### config.mk
export PLATFORM = asap7
export DESIGN_NAME = lsu_axil_watchdog
export DESIGN_NICKNAME = d
export VERILOG_FILES = /design/src/rtl/lsu_axil_watchdog.sv
export SDC_FILE = /design/constraint.sdc
export NUM_CORES = 1
export LEC_CHECK = 0
export BUFFER_PORTS_ARGS = -buffer_cell BUFx4_ASAP7_75t_R
export CORE_AREA = 1.2 1.2 5.3 5.5
export CORNER = WC
export CTS_CLUSTER_SIZE = 28
export DETAILED_ROUTE_END_ITERATION = 10
export DIE_AREA = 0 0 6.5 6.7
export GPL_ROUTABILITY_DRIVEN = 0
export GPL_TIMING_DRIVEN = 0
export PLACE_DENSITY = 0.56
export SYNTH_ARGS = -nofsm -noshare
export SYNTH_HDL_FRONTEND = slang
export SYNTH_SLANG_ARGS = --single-unit
### constraint.sdc
# times in ps, capacitances in fF
create_clock -name clock -period 404 [get_ports clock]
set_input_delay 60.6 -clock clock [delete_from_list [all_inputs] [get_ports clock]]
set_output_delay 60.6 -clock clock [all_outputs]
set_load 0.5 [all_outputs]
### src/rtl/lsu_axil_watchdog.sv
// Busy-cycle watchdog; expired is high in the TIMEOUT_CYCLES-th busy cycle.
// Used by lsu_axil_master only when LSU_AXIL_MASTER_TIMEOUT_EN is defined.
module lsu_axil_watchdog #(
   parameter int unsigned TIMEOUT_CYCLES = 255
) (
   input  logic clock,
   input  logic reset,
   input  logic busy,
   input  logic clear,
   output logic expired
);

   localparam int unsigned     CNT_W = $clog2(TIMEOUT_CYCLES + 1);
   localparam logic [CNT_W-1:0] LIMIT = CNT_W'(TIMEOUT_CYCLES);

   logic [CNT_W-1:0] count_q;

   // Count busy cycles, saturating at the limit
   always_ff @(posedge clock or posedge reset) begin
      if (reset) begin
         count_q <= '0;
      end else if (clear) begin
         count_q <= '0;
      end else if (busy && (count_q != LIMIT)) begin
         count_q <= count_q + CNT_W'(1);
      end
   end

   // count_q holds completed busy cycles, so the current cycle is count_q+1
   assign expired = busy && (count_q >= (LIMIT - CNT_W'(1)));

endmodule

==> flow_metrics.py, run 1 <==
metrics = {
    "die": {
        "std_cell_rows": 15,
        "start_util_pct": 39.8,
        "die_width_um": 6.50,
        "io_pins": 5,
        "coreArea_um2": 16.4,
        "dieArea_um2": 43.6,
        "die-height_um": 6.70,
    },
    "power_and_ir_drop": {
        "vdd_drop_max_uv": 582,
        "power.density_nw_per_um2": 3040,
        "leakage_nw": 94.9,
        "power.total_uw": 26.9,
    },
    "clock_tree": {
        "clk_latency_ps": 56,
        "cts.reportedPaths.clkPinSlew_ps": 25,
        "cts_buffer_depth": 2,
        "cts_hold_buf": 0,
        "numClockSinks": 8,
        "htreeDepth": 1,
        "root_buffer": "BUFx2",
        "cts-buffers-inserted": 3,
        "cts_tree": "built",
    },
    "finish": {
        "largest_reg_flops": 8,
        "drive_above_1_share_pct": 40.3,
        "multiInputGateArea_um2": 2.86,
        "final_cell_mix": "BUFx2 (11), DFFASRHQNx1 (8), TIEHIx1 (8)",
        "top_register": "count_q",
        "insertedDiodeCount": 0,
        "nets": 73,
        "design_area_um2": 8.84,
        "synthToLayoutAreaGrowth_pct": 35.3,
        "reg_top3": "count_q: 8 flops",
        "nFillCells": 97,
        "seq_area_um2": 3.03,
        "final_common_cell": "BUFx2",
    },
    "logic_synthesis": {
        "synth_cell_types": 21,
        "synth_top_area_cell": "DFFASRHQNx1",
        "synth_comb_area_leader": "simple AND/OR/NAND/NOR gates",
        "yosys_warnings": 1,
        "synth_compound_area_share_pct": 13.6,
        "synth_seq_cells": 8,
        "synthAdderAreaFrac_pct": 0,
        "ys_seq_area_share_pct": 46.4,
        "syn-cell-area_um2": 6.53,
        "synth_top_area_share_pct": 46.4,
        "synth_area_leaders": "DFFASRHQNx1 (46%), OR4x1 (6.3%), OR3x1 (5.4%)",
        "synthXorXnorAreaFrac_pct": 0,
        "syn_area_per_cell_um2": 0.139,
        "syn_inst": 47,
        "synthSimpleGateAreaFrac_pct": 30.1,
    },
    "routing": {
        "ant_nets": 0,
        "viasPerCell": 4.90,
        "drt_wl_total_um": 110,
        "drt_iter0_markers": 5,
        "drc": 0,
        "detail_route.first_pass.iterations": 2,
        "route.vias.total": 475,
        "wl_per_cell_um": 1.13,
    },
    "critical_path": {
        "cp_slowest_cell": "DFFASRHQNx1",
        "endpoint_kind": "output pin",
        "cp-start-kind": "flip-flop",
        "critPathMaxFanout": 2,
        "critical-path-max-stage-delay_ps": 95,
        "cp_data_required_time_ps": 343,
        "critPathKind": "reg2out",
        "cp_cell_sequence": "OR4x1, OR5x2, INVx2, BUFx6f",
        "arrival_ps": 340,
        "r2r_cells": 5,
    },
    "global_route": {
        "grt_use_total_pct": 3.66,
        "grt_pass1_wl_um": 192,
        "grt-ovfl-total": 0,
        "grt_pass1_vias": 461,
        "grt_max_degree": 9,
    },
    "min_path": {
        "hold_class": "in2reg",
        "hold_path_depth": 2,
    },
    "sta": {
        "slew_viol_final": 0,
        "hold_viol": 0,
        "worstMarginPinSlew_ps": 106,
        "relSlewSlack_pct": 66.9,
        "clock.fmax_ghz": 2.50,
        "fin_crit_sh_pct": 99.2,
        "rsz0062_at_grt": "yes",
        "setup_viol": 0,
        "hold_ws_ps": 26.9,
        "period_needed_ps": 401,
        "final.setup_skew_ps": 3.60,
    },
    "placed_design": {
        "portBuffers": 4,
        "dp_hpwl_um": 78.4,
        "placed_cell_area_um2": 8.12,
    },
    "job": {
        "maxCapViolations": 0,
    },
    "outcome": {
        "status": "finished, final reports clean",
    },
}
-- timing repair --
item	CTS	global route
gates cloned	0	0
pin swaps	2	1
endpoints found under the setup margin	1	1
resized for setup	2	1
setup buffers	5	1
-- Yosys cell counts --
cell and instances:
AND4x2 1, OA211x2 2, AND3x1 1, NOR2x1 2
TIEHIx1 1, AO21x1 1, OR5x2 1, OR2x2 1
AND3x2 2, AOI21x1 2, OAI21x1 2, DFFASRHQNx1 8
OR4x1 4, OR3x1 4, BUFx6f 1, BUFx2 2
OR4x2 1, NAND2x1 2, OA21x2 1, OR2x4 1
INVx1 7
-- metal layers --
layer / vias up / wire [µm] / share of wire (%) / global-route usage [%]
M3: 22 / 53 / 48 / 7.01
M6: 0 / 0 / 0 / 0
M7: - / 0 / 0 / 0
M1: 194 / - / - / -
M4: 5 / 10 / 9.1 / 1.65
M5: 0 / 3 / 2.7 / 2.37
M2: 254 / 42 / 38 / 7.08
-- final timing paths --
path | from | end | slack, ps
max in group asynchronous | reset | count_q[2]$_DFFE_PP0P_ | 338
min reg2reg | count_q[2]$_DFFE_PP0P_ | count_q[2]$_DFFE_PP0P_ | 118
max | count_q[4]$_DFFE_PP0P_ | expired | 3
min in group asynchronous | reset | count_q[4]$_DFFE_PP0P_ | 37
min | clear | count_q[7]$_DFFE_PP0P_ | 27
max reg2reg | count_q[1]$_DFFE_PP0P_ | count_q[7]$_DFFE_PP0P_ | 46
-- kinds of logic after synthesis --
kind of cell	after synthesis
compound gates	8
buf+inv	10
flops	8
other cells	1
simple gates	20
-- power breakdown --
part	internal, mW	switching, mW
combinational	0.00130	0.00182
clock	0.00590	0.00620
sequential	0.0110	0.000554
total	0.0182	0.00857
-- area by class of cell --
cell class | instances | area share [%]
clock buffers | 3 | 2.48
tie cells | 8 | 3.96
well taps | 30 | 9.90
repair buffers | 10 | 10.1
plain buffers | 3 | 3.30
multi-input cells | 28 | 32.3
flip-flops and latches | 8 | 34.3
inverters | 7 | 3.63
-- through the flow --
stage / std cells / setup TNS (ps) / util [%] / setup slack [ps]
6_report: 97 / 0 / 53.9 / 3.36
2_1_floorplan: 54 / 0 / - / 53.9
3_5_place_dp: 88 / 0 / 49.5 / 12.5
4_1_cts: 96 / 0 / 53.2 / 0.0663
5_1_grt: 97 / -7.57 / 53.9 / -7.57
3_3_place_gp: 88 / 0 / 49.5 / 13.0
-- worst max-delay path: cells and delay by family, from the launching register on --
kind / cells / cell delay [ps]
DFF: 1 / 95
buffers and inverters: 2 / 38
and+or+nand+nor: 2 / 152
Power figures use the tool's default switching activity.
==> run 2: changes to the inputs <==
--- a/config.mk
+++ b/config.mk
@@ -14,6 +14,7 @@
 export GPL_ROUTABILITY_DRIVEN = 0
 export GPL_TIMING_DRIVEN = 0
 export PLACE_DENSITY = 0.56
+export SLEW_MARGIN = 20
 export SYNTH_ARGS = -nofsm -noshare
 export SYNTH_HDL_FRONTEND = slang
 export SYNTH_SLANG_ARGS = --single-unit
==> constraint.sdc (replaced) <==
# times in ps, capacitances in fF
create_clock -name clock -period 404 [get_ports clock]
set_input_delay 20.2 -clock clock [delete_from_list [all_inputs] [get_ports clock]]
set_output_delay 20.2 -clock clock [all_outputs]
set_load 0.5 [all_outputs]
==> run 2 against run 1 <==
  * Clock skew fell by 0.60 ps
  * Count of clock-buffer cells in the layout unchanged
  * Largest cell class unchanged
  * Non-clock buffer count did not move
  * Critical path type unchanged
  * Critical endpoint unchanged
  * Worst setup slack better by 12 ps
==> flow_metrics.py, run 2 (same netlist as run 1, synthesis figures left out) <==
metrics = {
    "finish": {
        "design_area_um2": 8.78,
        "largest_reg_flops": 8,
        "nets": 73,
        "nFillCells": 92,
        "final_cell_mix": "BUFx2 (11), DFFASRHQNx1 (8), TIEHIx1 (8)",
        "top_register": "count_q",
        "final_common_cell": "BUFx2",
        "reg_top3": "count_q: 8 flops",
        "synthToLayoutAreaGrowth_pct": 34.4,
        "drive_above_1_share_pct": 38.8,
        "insertedDiodeCount": 0,
        "post-route-util_pct": 53.5,
    },
    "clock_tree": {
        "root_buffer": "BUFx2",
        "htreeDepth": 1,
        "ctsResizeCount": 0,
        "cts_buffer_depth": 2,
        "clk_latency_ps": 55,
        "numClockSinks": 8,
        "cts.reportedPaths.clkPinSlew_ps": 24,
        "cts-buffers-inserted": 3,
        "cts_tree": "built",
    },
    "min_path": {
        "hold_end": "count_q[7]$_DFFE_PP0P_",
        "min_from": "clear",
        "hold_class": "in2reg",
        "hold_path_depth": 3,
    },
    "sta": {
        "setup_viol": 0,
        "rsz0062_at_grt": "no",
        "period_needed_ps": 388,
        "final.setup_skew_ps": 3.00,
        "slew_viol_final": 0,
        "clock.fmax_ghz": 2.58,
        "relSlewSlack_pct": 67.0,
        "hold_viol": 0,
        "worstMarginPinSlew_ps": 106,
        "tns_ps": 0,
        "fin_crit_sh_pct": 96.1,
    },
    "routing": {
        "wl_per_cell_um": 1.10,
        "drt_iter0_markers": 6,
        "detail_route.first_pass.iterations": 2,
        "viasPerCell": 4.85,
        "drc": 0,
        "route.vias.total": 470,
        "ant_nets": 0,
        "drt_wl_total_um": 107,
    },
    "outcome": {
        "status": "finished, final reports clean",
    },
    "critical_path": {
        "critPathMaxFanout": 3,
        "ff2ff_setup_slack_ps": 45,
        "critPathKind": "reg2out",
        "arrival_ps": 368,
        "r2r_start": "count_q[1]$_DFFE_PP0P_",
        "cp-start-kind": "flip-flop",
        "r2r_cells": 5,
        "cp_cell_sequence": "OR4x1, OR5x2, INVx1, BUFx4",
        "r2r_end": "count_q[7]$_DFFE_PP0P_",
        "endpoint_kind": "output pin",
        "cp_data_required_time_ps": 384,
        "critical-path-max-stage-delay_ps": 101,
        "cp_slowest_cell": "DFFASRHQNx1",
    },
    "power_and_ir_drop": {
        "vdd_drop_max_uv": 571,
        "power.density_nw_per_um2": 3080,
        "leakage_nw": 90.2,
    },
    "global_route": {
        "grt_pass1_wl_um": 190,
        "grt_pass1_vias": 449,
        "grt-ovfl-total": 0,
        "grt_use_total_pct": 3.63,
        "grt_max_degree": 9,
    },
    "die": {
        "die-height_um": 6.70,
        "die_width_um": 6.50,
        "start_util_pct": 39.8,
        "io_pins": 5,
        "dieArea_um2": 43.6,
        "std_cell_rows": 15,
        "coreArea_um2": 16.4,
    },
    "placed_design": {
        "dp_hpwl_um": 78.4,
        "portBuffers": 4,
        "placed_cell_area_um2": 8.12,
    },
    "job": {
        "maxCapViolations": 0,
    },
}
==> run 2: changes by cell type in the layout (fill, tap and decap cells not counted) <==
cell | before | now
BUFx4 | 3 | 4
INVx1 | 6 | 7
INVx2 | 1 | 0
BUFx6f | 2 | 1
==> run 2: final cells by class <==
class / instances / area, µm² / area share [%]
flip-flops and latches: 8 / 3.03 / 34.6
tie cells: 8 / 0.350 / 3.99
well taps: 30 / 0.875 / 9.97
repair buffers: 10 / 0.846 / 9.63
clock buffers: 3 / 0.219 / 2.49
inverters: 7 / 0.306 / 3.49
multi-input cells: 28 / 2.86 / 32.6
plain buffers: 3 / 0.292 / 3.32
==> run 2: timing repair <==
item                       CTS  global route
hold endpoints to repair     5             0
pin swaps                    0             0
hold buffers                 2             0
setup buffers                2             2
setup endpoints to repair    1             1
==> run 2: how the worst max path moves through the flow <==
| stage | startpoint | cells after the start | end | slack (ps) |
|---|---|---|---|---|
| 4_1_cts | count_q[5]$_DFFE_PP0P_ | 4 | expired | 2 |
| 5_1_grt | count_q[5]$_DFFE_PP0P_ | 4 | expired | 5 |
| 3_5_place_dp | count_q[1]$_DFFE_PP0P_ | 5 | count_q[7]$_DFFE_PP0P_ | 44 |
| 6_report | count_q[5]$_DFFE_PP0P_ | 4 | expired | 16 |
| 3_3_place_gp | count_q[1]$_DFFE_PP0P_ | 5 | count_q[7]$_DFFE_PP0P_ | 45 |
| 2_1_floorplan | count_q[1]$_DFFE_PP0P_ | 5 | count_q[7]$_DFFE_PP0P_ | 54 |
==> run 2: stage by stage <==
stage               hold WS [ps]  std cells  worst slack (ps)  total power, mW
floorplan                   9.14         54              53.9           0.0138
global placement            49.8         88              44.7           0.0150
detailed placement          50.5         88              44.0           0.0150
CTS                         9.90         95              1.67           0.0272
global route                11.6         97              5.38           0.0281
finish                      9.52         97              15.7           0.0271
==> run 2: critical path: cells and delay by family, from the launching register on <==
kind                   cells  cell delay (ps)
AND/OR/NAND/NOR            2              163
buffers and inverters      2               49
flip-flops                 1              101
==> run 2: metal layers <==
metal / GRT usage (%) / wire (µm)
M2: 7.34 / 43
M4: 1.65 / 8
M7: 0 / 0
M6: 0 / 0
M5: 2.37 / 3
M3: 6.63 / 51
==> run 2: where the power goes <==
part	switching [mW]	total, mW	internal [mW]
Clock	0.00612	0.0120	0.00589
Combinational	0.00187	0.00344	0.00150
Sequential	0.000555	0.0116	0.0110
Total	0.00855	0.0271	0.0184
